**src/rtl/serial_subtractor.sv**
```systemverilog
// Bit-serial subtractor: captures a, b and borrow-in on start, then resolves one
// difference bit per clock (LSB first) and publishes diff/bout together on completion.
module serial_subtractor #(
   parameter int WIDTH = 8
) (
   input  logic             clk,
   input  logic             rst,
   input  logic             start,
   input  logic [WIDTH-1:0] a,
   input  logic [WIDTH-1:0] b,
   input  logic             bin,
   output logic             busy,
   output logic             done,
   output logic [WIDTH-1:0] diff,
   output logic             bout
);

   localparam int CW = $clog2(WIDTH);

   typedef enum logic [1:0] {
      S_IDLE,
      S_RUN,
      S_DONE
   } state_t;

   state_t           state_q, state_d;
   logic [WIDTH-1:0] a_sh_q, a_sh_d;
   logic [WIDTH-1:0] b_sh_q, b_sh_d;
   logic [WIDTH-1:0] res_q, res_d;
   logic [WIDTH-1:0] diff_q, diff_d;
   logic             br_q, br_d;
   logic             bout_q, bout_d;
   logic [CW-1:0]    cnt_q, cnt_d;
   logic             d_bit;
   logic             br_next;

   // One full-subtractor cell, fed by the LSBs of the operand shift registers.
   assign d_bit   = a_sh_q[0] ^ b_sh_q[0] ^ br_q;
   assign br_next = (~a_sh_q[0] & b_sh_q[0]) | (~(a_sh_q[0] ^ b_sh_q[0]) & br_q);

   // NOTE: every signal gets a hold default before the case so no path leaves one
   // unassigned; otherwise synthesis would infer a latch to remember the old value.
   always_comb begin
      state_d = state_q;
      a_sh_d  = a_sh_q;
      b_sh_d  = b_sh_q;
      res_d   = res_q;
      diff_d  = diff_q;
      br_d    = br_q;
      bout_d  = bout_q;
      cnt_d   = cnt_q;

      case (state_q)
         S_IDLE: begin
            if (start) begin
               a_sh_d  = a;
               b_sh_d  = b;
               br_d    = bin;
               res_d   = '0;
               cnt_d   = '0;
               state_d = S_RUN;
            end
         end
         S_RUN: begin
            res_d  = {d_bit, res_q[WIDTH-1:1]};
            a_sh_d = a_sh_q >> 1;
            b_sh_d = b_sh_q >> 1;
            br_d   = br_next;
            cnt_d  = cnt_q + CW'(1);
            // The last bit is folded straight into diff so it never shows a partial word.
            if (cnt_q == CW'(WIDTH - 1)) begin
               diff_d  = {d_bit, res_q[WIDTH-1:1]};
               bout_d  = br_next;
               state_d = S_DONE;
            end
         end
         S_DONE: begin
            state_d = S_IDLE;
         end
         default: begin
            state_d = S_IDLE;
         end
      endcase
   end

   // NOTE: state uses non-blocking assignments so every flop samples the values from
   // before the edge; blocking here would create ordering-dependent races.
   always_ff @(posedge clk or posedge rst) begin
      if (rst) begin
         state_q <= S_IDLE;
         a_sh_q  <= '0;
         b_sh_q  <= '0;
         res_q   <= '0;
         diff_q  <= '0;
         br_q    <= 1'b0;
         bout_q  <= 1'b0;
         cnt_q   <= '0;
      end else begin
         state_q <= state_d;
         a_sh_q  <= a_sh_d;
         b_sh_q  <= b_sh_d;
         res_q   <= res_d;
         diff_q  <= diff_d;
         br_q    <= br_d;
         bout_q  <= bout_d;
         cnt_q   <= cnt_d;
      end
   end

   assign busy = (state_q == S_RUN);
   assign done = (state_q == S_DONE);
   assign diff = diff_q;
   assign bout = bout_q;

endmodule
```
**config.mk**
```make
export PLATFORM = asap7
export DESIGN_NAME = serial_subtractor
export DESIGN_NICKNAME = d
export VERILOG_FILES = /design/src/rtl/serial_subtractor.sv
export SDC_FILE = /design/constraint.sdc
export NUM_CORES = 1
export LEC_CHECK = 0
export BUFFER_PORTS_ARGS = -buffer_cell BUFx2_ASAP7_75t_R
export CAP_MARGIN = 10
export CORE_MARGIN = 3
export CORE_UTILIZATION = 45
export CORNER = TC
export DETAILED_ROUTE_END_ITERATION = 16
export GPL_ROUTABILITY_DRIVEN = 0
export HOLD_SLACK_MARGIN = 12.0
export PLACE_DENSITY = 0.77
export SLEW_MARGIN = 20
export SYNTH_ARGS = -nofsm -noshare
export SYNTH_HDL_FRONTEND = slang
export SYNTH_SLANG_ARGS = --single-unit
export TNS_END_PERCENT = 50
```
**constraint.sdc**
```tcl
# times in ps, capacitances in fF
create_clock -name clk -period 270 [get_ports clk]
set_input_delay 0 -clock clk [delete_from_list [all_inputs] [get_ports clk]]
set_output_delay 0 -clock clk [all_outputs]
set_load 1 [all_outputs]
```
==> impl_metrics.json, run 1 <==
{
  "powerDensity_mw_per_mm2": 25450,
  "clock_path_buffers": 2,
  "place_area_um2": 32.27,
  "peakVddDrop_mv": 6.639,
  "cts_max_level": 2,
  "critical_path_class": "flip-flop to flip-flop",
  "slowest_delay_ps": 69,
  "max_slew_margin": 0.6195,
  "nets": 317,
  "finalCritPeriodShare": 0.8996,
  "setup_viol": 0,
  "syn_inst": 179,
  "yosysTopAreaCell": "DFFASRHQNx1",
  "m2_length_um": 188,
  "synthTopCellsByArea": "DFFASRHQNx1, AOI21x1, OA211x2",
  "clockRootBuffer": "BUFx2",
  "die_y_um": 13.77,
  "rr_worst_depth": 6,
  "drcViolationCount": 0,
  "std_cell_rows": 27,
  "yosys-top-cells-count": "DFFASRHQNx1, INVx1, OR3x1, OA21x2",
  "n_antenna_cell": 0,
  "path_buf_inv": 3,
  "synth_comb_area_leader": "compound AO/OA/AOI/OAI gates",
  "crit_required_ps": 308,
  "fin_area_um2": 36.39,
  "grt_pass1_wl_um": 885,
  "fin_skew_ps": 5.604,
  "portBuffers": 30,
  "first_global_vias": 1882,
  "drive_gt1_frac": 0.4310,
  "slew_viol_final": 0,
  "yosys_most_used_dff": "DFFASRHQNx1",
  "rsz0062_at_grt": "no",
  "via_per_inst": 5.769,
  "synth.distinct_cells": 25,
  "grt_max_degree": 39,
  "outcome": "completed",
  "path_cells": "BUFx3, NAND2x1, INVx2, OA211x2, AOI21x1, BUFx2",
  "hp-class": "input pin to async pin",
  "cp.arrival_ps": 281,
  "dieArea_um2": 189.6,
  "ioPinCount": 31,
  "synth_top_area_share": 0.5300,
  "vias": 2025,
  "max_freq_ghz": 4.117,
  "wl_m3_um": 245,
  "synth.cell_area_um2": 27.18,
  "yosys.area_share.simple": 0.1191,
  "synth-compound-area-share": 0.2452,
  "start_kind": "flip-flop",
  "cpLargestDelayFamily": "buffers and inverters",
  "syn_to_final_growth_pct": 33.91,
  "ys_ff_latch": 38,
  "clk_pin_slew_ps": 37,
  "grt-ovfl-total": 0,
  "numCtsBuffers": 5,
  "drtIter0Drc": 51,
  "dr.pass1.iters": 3,
  "cellLeakagePower_nw": 23.16,
  "synth.yosys.warnings": 1,
  "dpl.hpwl_um": 374.9,
  "synth_fa_ha_area_frac": 0.007511,
  "ys_seq_area_frac": 0.5300,
  "ant_nets": 0,
  "clock_latency_ps": 54,
  "fp.dieW_um": 13.77,
  "wl_um": 535,
  "cp_max_fo": 17,
  "highest_layer": "M5",
  "finalHoldViolations": 0,
  "async_flop_share": 1.000,
  "dp.cells": 298,
  "cts_num_sinks": 38,
  "start_util": 0.4828,
  "cts_tree": "done",
  "synth_xor_xnor_area_share": 0,
  "drv_cap": 0,
  "wl_per_cell_um": 1.524,
  "core-area_um2": 56.29,
  "cp.depth": 6,
  "period_minus_slack_ps": 242.9,
  "synth_most_common_cell": "DFFASRHQNx1",
  "grt_usage": 0.03516,
  "fin_cells": 351,
  "wl_m4_um": 69,
  "setup_tns_ps": 0,
  "endpoint_kind": "flip-flop",
  "crit_slowest_cell": "DFFASRHQNx1",
  "max_slew.worst_pin.slew_ps": 121.8,
  "syn-mean-instance-area_um2": 0.1518
}
[path summary, 6_finish.rpt]
| path | startpoint | end | slack (ps) |
|---|---|---|---|
| worst max-delay path | state_q[1] | b_sh_q[0] | 27 |
| min in group clk | b[3] | b_sh_q[3] | 14 |
| max in group asynchronous | rst | br_q | 219 |
| worst min-delay path | rst | diff[4] | 10 |
| worst min register to register | res_q[7] | res_q[6] | 54 |
| worst max register to register | state_q[1] | b_sh_q[0] | 27 |
[timing repair]
action,4_1_cts,5_1_grt
endpoints found under the setup margin,0,0
setup buffers,0,0
hold buffers,43,2
endpoints found under the hold margin,59,2
resized for setup,0,0
[routing by layer]
layer / global-route usage / up-vias
M5: 0.01499 / 0
M4: 0.02030 / 23
M6: 0 / 0
M1: - / 787
M3: 0.06283 / 114
M7: 0 / -
M2: 0.07465 / 1101
[sequential cells by signal, indices dropped and copies added (netlist names)]
register,flops
cnt_q,3
diff,8
a_sh_q,8
bout,1
state_q,2
br_q,1
res_q,7
b_sh_q,8
[stage by stage]
step	utilization	hold WS, ps	total power [W]	setup slack (ps)
2_1_floorplan	-	25.30	0.0007305	41.03
3_3_place_gp	0.5732	43.78	0.0007907	50.12
3_5_place_dp	0.5732	44.03	0.0007954	49.49
4_1_cts	0.6439	12.48	0.0009284	29.25
5_1_grt	0.6465	12.57	0.0009656	18.61
6_report	0.6465	9.572	0.0009260	27.10
[layout make-up]
cell class                      instances  area [um2]
Fill cell                             282       19.90
Sequential cell                        38       14.41
Multi-Input combinational cell         96       10.10
Timing Repair Buffer                   84       6.313
Tie cell                               38       1.662
Tap cell                               54       1.575
Inverter                               33       1.487
Clock buffer                            7      0.7727
Clock inverter                          1     0.07290
[cells by family after synthesis]
group,count (synthesis)
AO/OA/AOI/OAI,59
adder cells (fa/ha/maj),1
buffers and inverters,44
flip-flops,38
other,1
AND/OR/NAND/NOR,36
[power breakdown]
part	leakage [nW]	internal [W]	switching, W
sequential	6.58	0.000282	0.0000581
clock	1.03	0.0000513	0.0000555
combinational	15.5	0.000251	0.000227
[cell usage in the layout (no fill, tap or decap), drive strengths merged]
cell,n
OAI21,3
OA21,15
OAI22,6
BUF,91
INV,34
OA211,14
AO32,1
AND3,3
AND2,2
DFFASRHQN,38
NAND2,9
OR3,16
AO21,6
OR4,1
NOR2,4
TIEHI,38
OR2,1
FA,1
AOI21,14
[worst register-to-register path, stage by stage, from the launching register on]
cell and delay [ps]:
DFFASRHQNx1 69, BUFx3 31, NAND2x1 20, INVx2 29, OA211x2 45, AOI21x1 13
BUFx2 19
No activity file was read; power rests on OpenSTA's default activity.
==> run 2: changes to the inputs <==
Clock period 270 ps to 230 ps, I/O delays scaled along.
==> run 2 against run 1 <==
Effect of this change: worst setup slack worse by 20 ps; design area up 4.2%; sequential cell count unchanged; maximum frequency up 9.1%; first-iteration DRC count up 22%; critical path type unchanged; largest cell class unchanged.
==> impl_metrics.json, run 2 (synthesis gave the netlist of run 1 again) <==
{
  "cp.arrival_ps": 259,
  "vias": 2128,
  "rr_worst_depth": 6,
  "core-area_um2": 56.29,
  "std_cell_rows": 27,
  "clock_path_buffers": 2,
  "cts_num_sinks": 38,
  "wl_per_cell_um": 1.642,
  "setup_tns_ps": 0,
  "grt-ovfl-total": 0,
  "period_minus_slack_ps": 222.7,
  "cp_max_fo": 10,
  "rrSetupSlack_ps": 7,
  "endpoint_kind": "flip-flop",
  "path_common_cell": "AO21x1",
  "max_freq_ghz": 4.491,
  "finalHoldViolations": 0,
  "syn_to_final_growth_pct": 39.54,
  "slowest_delay_ps": 69,
  "ant_nets": 0,
  "slew_viol_final": 0,
  "fp.dieW_um": 13.77,
  "start_kind": "flip-flop",
  "highest_layer": "M5",
  "crit_slowest_cell": "DFFASRHQNx1",
  "clk_pin_slew_ps": 38,
  "clock_latency_ps": 55,
  "via_per_inst": 5.814,
  "path_cells": "BUFx6f, INVx4, NAND2x2, BUFx3, AO21x1, AO21x1",
  "mostFrequentLayoutCell": "BUFx2",
  "finalCritPeriodShare": 0.9682,
  "rr_endpoint": "a_sh_q[3]",
  "wl_m3_um": 284,
  "cts_tree": "done",
  "grt_usage": 0.03818,
  "n_antenna_cell": 0,
  "outcome": "completed",
  "ioPinCount": 31,
  "hp-class": "input pin to async pin",
  "dp.cells": 303,
  "fin_skew_ps": 5.929,
  "crit_required_ps": 266,
  "drtIter0Drc": 62,
  "max_slew_margin": 0.6302,
  "m2_length_um": 204,
  "dieArea_um2": 189.6,
  "wl_m4_um": 71,
  "rsz0062_at_grt": "yes",
  "cpLargestDelayFamily": "buffers and inverters",
  "final_cell_mix": "BUFx2, DFFASRHQNx1, TIEHIx1",
  "first_global_vias": 2022,
  "cts_max_level": 2,
  "fin_cells": 366,
  "die_y_um": 13.77,
  "grt_pass1_wl_um": 951,
  "drcViolationCount": 0,
  "critical_path_class": "flip-flop to flip-flop",
  "cellLeakagePower_nw": 25.53,
  "path_buf_inv": 3,
  "portBuffers": 30,
  "max_slew.worst_pin.slew_ps": 118.3,
  "numCtsBuffers": 5,
  "timing.rr.start": "state_q[0]",
  "dr.pass1.iters": 4,
  "nets": 332,
  "setup_viol": 0,
  "powerDensity_mw_per_mm2": 29410,
  "nFillCells": 298,
  "grt_max_degree": 39,
  "clockRootBuffer": "BUFx2",
  "drive_gt1_frac": 0.4615,
  "wl_um": 601,
  "peakVddDrop_mv": 6.755,
  "drv_cap": 0,
  "start_util": 0.4828,
  "dpl.hpwl_um": 410.7
}
-- run 2: how the worst max path moves through the flow --
| stage | start | to | slack, ps | cells after the start |
|---|---|---|---|---|
| 4_1_cts | cnt_q[2] | diff[1] | 0.1 | 3 |
| 3_3_place_gp | state_q[0] | a_sh_q[6] | 7 | 6 |
| 5_1_grt | state_q[1] | busy | -2 | 4 |
| 3_5_place_dp | state_q[0] | a_sh_q[6] | 2 | 6 |
| 6_report | state_q[0] | a_sh_q[3] | 7 | 6 |
| 2_1_floorplan | state_q[0] | diff[1] | 1 | 5 |
-- run 2: what timing repair did --
action	CTS	global route
endpoints found under the hold margin	57	2
resized for setup	5	1
setup buffers	0	4
hold buffers	46	2
pin swaps	1	1
gates cloned	2	1
endpoints found under the setup margin	10	6
-- run 2: through the flow --
stage / hold WS [ps] / setup slack (ps) / util / instance area (um2) / total power [W]
after floorplan: 25.30 / 1.034 / - / 28.80 / 0.0008576
after global placement: 43.71 / 6.569 / 0.5830 / 32.82 / 0.0009483
after detailed placement: 44.04 / 1.960 / 0.5830 / 32.82 / 0.0009582
after CTS: 12.09 / 0.1207 / 0.6623 / 37.28 / 0.001105
after global routing: 12.10 / -1.725 / 0.6737 / 37.92 / 0.001162
final: 11.25 / 7.321 / 0.6737 / 37.92 / 0.001115
-- run 2: per-layer routing --
layer / up-vias / GRT usage
M7: - / 0
M6: 0 / 0
M5: 0 / 0.01853
M4: 24 / 0.01948
M3: 121 / 0.07136
M2: 1163 / 0.07775
M1: 820 / -
-- run 2: cell type report --
| class | instances | area [um2] | share of cell area |
|---|---|---|---|
| tap | 54 | 1.575 | 0.04152 |
| sequential | 38 | 14.41 | 0.3799 |
| timing repair buffer | 96 | 7.465 | 0.1968 |
| tie | 38 | 1.662 | 0.04383 |
| multi-input combinational | 98 | 10.41 | 0.2745 |
| clock buffer | 7 | 0.7436 | 0.01961 |
| inverter | 33 | 1.516 | 0.03998 |
| timing repair inverter | 1 | 0.05832 | 0.001538 |
| clock inverter | 1 | 0.08748 | 0.002307 |
-- run 2: where the power goes --
part	internal (W)	switching, W
Clock	0.0000569	0.0000674
Sequential	0.000331	0.0000674
Combinational	0.000310	0.000282
Total	0.000698	0.000417
-- run 2: worst min-delay path: stages --
cell,delay (ps)
BUFx2,15
BUFx2,17
BUFx2,17
INVx1,7
BUFx3,51
==> run 3: changes to the inputs <==
Settings changed: REMOVE_ABC_BUFFERS set to 1.
==> run 3 against run 2 <==
Effect of this change: clock skew increased by 0.13 ps; non-clock buffer count increased by 5; combinational power decreased by 2%; core utilization decreased by 0.26 points; first-iteration DRC count increased by 18%; cell count increased by 0.55%; via count decreased by 0.33%; worst hold slack improved by 4.7 ps; maximum frequency decreased by 2.4%; design area decreased by 0.38%; wire length decreased by 2.7%; worst setup slack got worse by 5.4 ps; critical path type unchanged; largest cell class unchanged.
==> impl_metrics.json, run 3 (synthesis gave the netlist of run 1 again) <==
{
  "rsz0062_at_grt": "yes",
  "dpl.hpwl_um": 387.7,
  "rr_endpoint": "a_sh_q[5]",
  "wl_per_cell_um": 1.590,
  "dieArea_um2": 189.6,
  "outcome": "completed",
  "finalHoldViolations": 0,
  "p_int_w": 0.0006631,
  "first_global_vias": 2005,
  "syn_to_final_growth_pct": 39.00,
  "power_frac_clock": 0.092,
  "nFillCells": 278,
  "clock_latency_ps": 56,
  "grt_usage": 0.03845,
  "peakVddDrop_mv": 6.512,
  "cts_tree": "done",
  "slowest_delay_ps": 83,
  "fin_skew_ps": 6.055,
  "period_minus_slack_ps": 228.1,
  "std_cell_rows": 27,
  "clockRootBuffer": "BUFx2",
  "grt_pass1_wl_um": 952,
  "multi_input_area_um2": 10.16,
  "start_util": 0.4828,
  "finalCritPeriodShare": 0.9918,
  "netSwitchingFraction": 0.3845,
  "p_switching_w": 0.0004142,
  "max_slew_margin": 0.6391,
  "drive_gt1_frac": 0.4650,
  "crit_slowest_cell": "DFFASRHQNx1",
  "cts_max_level": 2,
  "cp_max_fo": 12,
  "max_freq_ghz": 4.384,
  "hold_depth": 5,
  "endpoint_kind": "flip-flop",
  "hold_end": "a_sh_q[7]",
  "pwr-share-seq": 0.371,
  "crit_required_ps": 267,
  "seqCellArea_um2": 14.41,
  "clk_pin_slew_ps": 38,
  "powerDensity_mw_per_mm2": 28520,
  "setup_tns_ps": 0,
  "slew_viol_final": 0,
  "drtIter0Drc": 73,
  "critical_path_class": "flip-flop to flip-flop",
  "nets": 334,
  "mostFrequentLayoutCell": "BUFx2",
  "grt-ovfl-total": 0,
  "rrSetupSlack_ps": 2,
  "fp.dieW_um": 13.77,
  "ioPinCount": 31,
  "wl_um": 585,
  "cp.arrival_ps": 265,
  "final_util": 0.6711,
  "cp-startpoint": "state_q[0]",
  "rr_worst_depth": 4,
  "cellLeakagePower_nw": 25.19,
  "drcViolationCount": 0,
  "drv_cap": 0,
  "core-area_um2": 56.29,
  "timing.rr.start": "state_q[0]",
  "vias": 2121,
  "cts_num_sinks": 38,
  "numCtsBuffers": 5,
  "setup_viol": 0,
  "total_power_w": 0.001077,
  "start_kind": "flip-flop",
  "path_cells": "BUFx3, OR3x1, OA211x2, AOI21x1",
  "hp-class": "input pin to flip-flop",
  "hold_start": "start",
  "clock_path_buffers": 2,
  "grt_max_degree": 39,
  "dr.pass1.iters": 4,
  "portBuffers": 30,
  "via_per_inst": 5.764,
  "die_y_um": 13.77,
  "n_antenna_cell": 0,
  "max_slew.worst_pin.slew_ps": 115.5,
  "final_cell_mix": "BUFx2, DFFASRHQNx1, TIEHIx1",
  "pwr-share-comb": 0.537,
  "ant_nets": 0
}
run 3: through the flow:
step	setup WS, ps	hold slack [ps]	instance area (um2)	instances
2_1_floorplan	-94.60	25.30	27.66	205
3_3_place_gp	7.198	43.04	32.53	301
3_5_place_dp	-0.1479	43.78	32.53	301
4_1_cts	2.835	13.07	37.53	366
5_1_grt	-2.254	15.13	37.78	368
6_report	1.876	15.95	37.78	368
run 3: area by class of cell:
class	instances	share of cell area
Sequential cell	38	0.3813
Multi-Input combinational cell	96	0.2690
Timing Repair Buffer	101	0.2076
Tie cell	38	0.04400
Tap cell	54	0.04168
Inverter	33	0.04014
Clock buffer	5	0.009649
Clock inverter	3	0.006561
run 3: worst max-delay path by stage:
stage                endpoint  slack (ps)
floorplan           a_sh_q[0]         -95
global placement      diff[3]           7
detailed placement    diff[0]        -0.1
CTS                 a_sh_q[4]           3
global route             done          -2
finish              a_sh_q[5]           2
run 3: power groups by stage:
| stage | Sequential, W | Combinational (W) | Clock (W) |
|---|---|---|---|
| 3_3_place_gp | 0.000406 | 0.000532 | 0 |
| 6_report | 0.000400 | 0.000579 | 0.0000988 |
| 4_1_cts | 0.000399 | 0.000569 | 0.000101 |
| 2_1_floorplan | 0.000414 | 0.000406 | 0 |
| 3_5_place_dp | 0.000407 | 0.000538 | 0 |
| 5_1_grt | 0.000405 | 0.000609 | 0.000105 |
run 3: worst max-delay path, delay by kind of cell (launching register included):
| family | cells | cell delay [ps] |
|---|---|---|
| compound gates | 2 | 53 |
| buf+inv | 1 | 38 |
| flops | 1 | 83 |
| simple gates | 1 | 33 |
run 3: metal layers:
metal  vias to the layer above  track usage  wire [um]
M7                           -            0          0
M3                         137      0.07260        279
M6                           0            0          0
M2                        1128      0.07660        193
M1                         821            -          -
M5                           0      0.02832         58
M4                          35      0.01107         53
run 3: what timing repair did:
item	CTS	global route
hold buffers	54	0
endpoints found under the hold margin	59	0
setup endpoints to repair	10	17
pin swaps	1	1
setup buffers	3	2
gates resized for setup	2	2
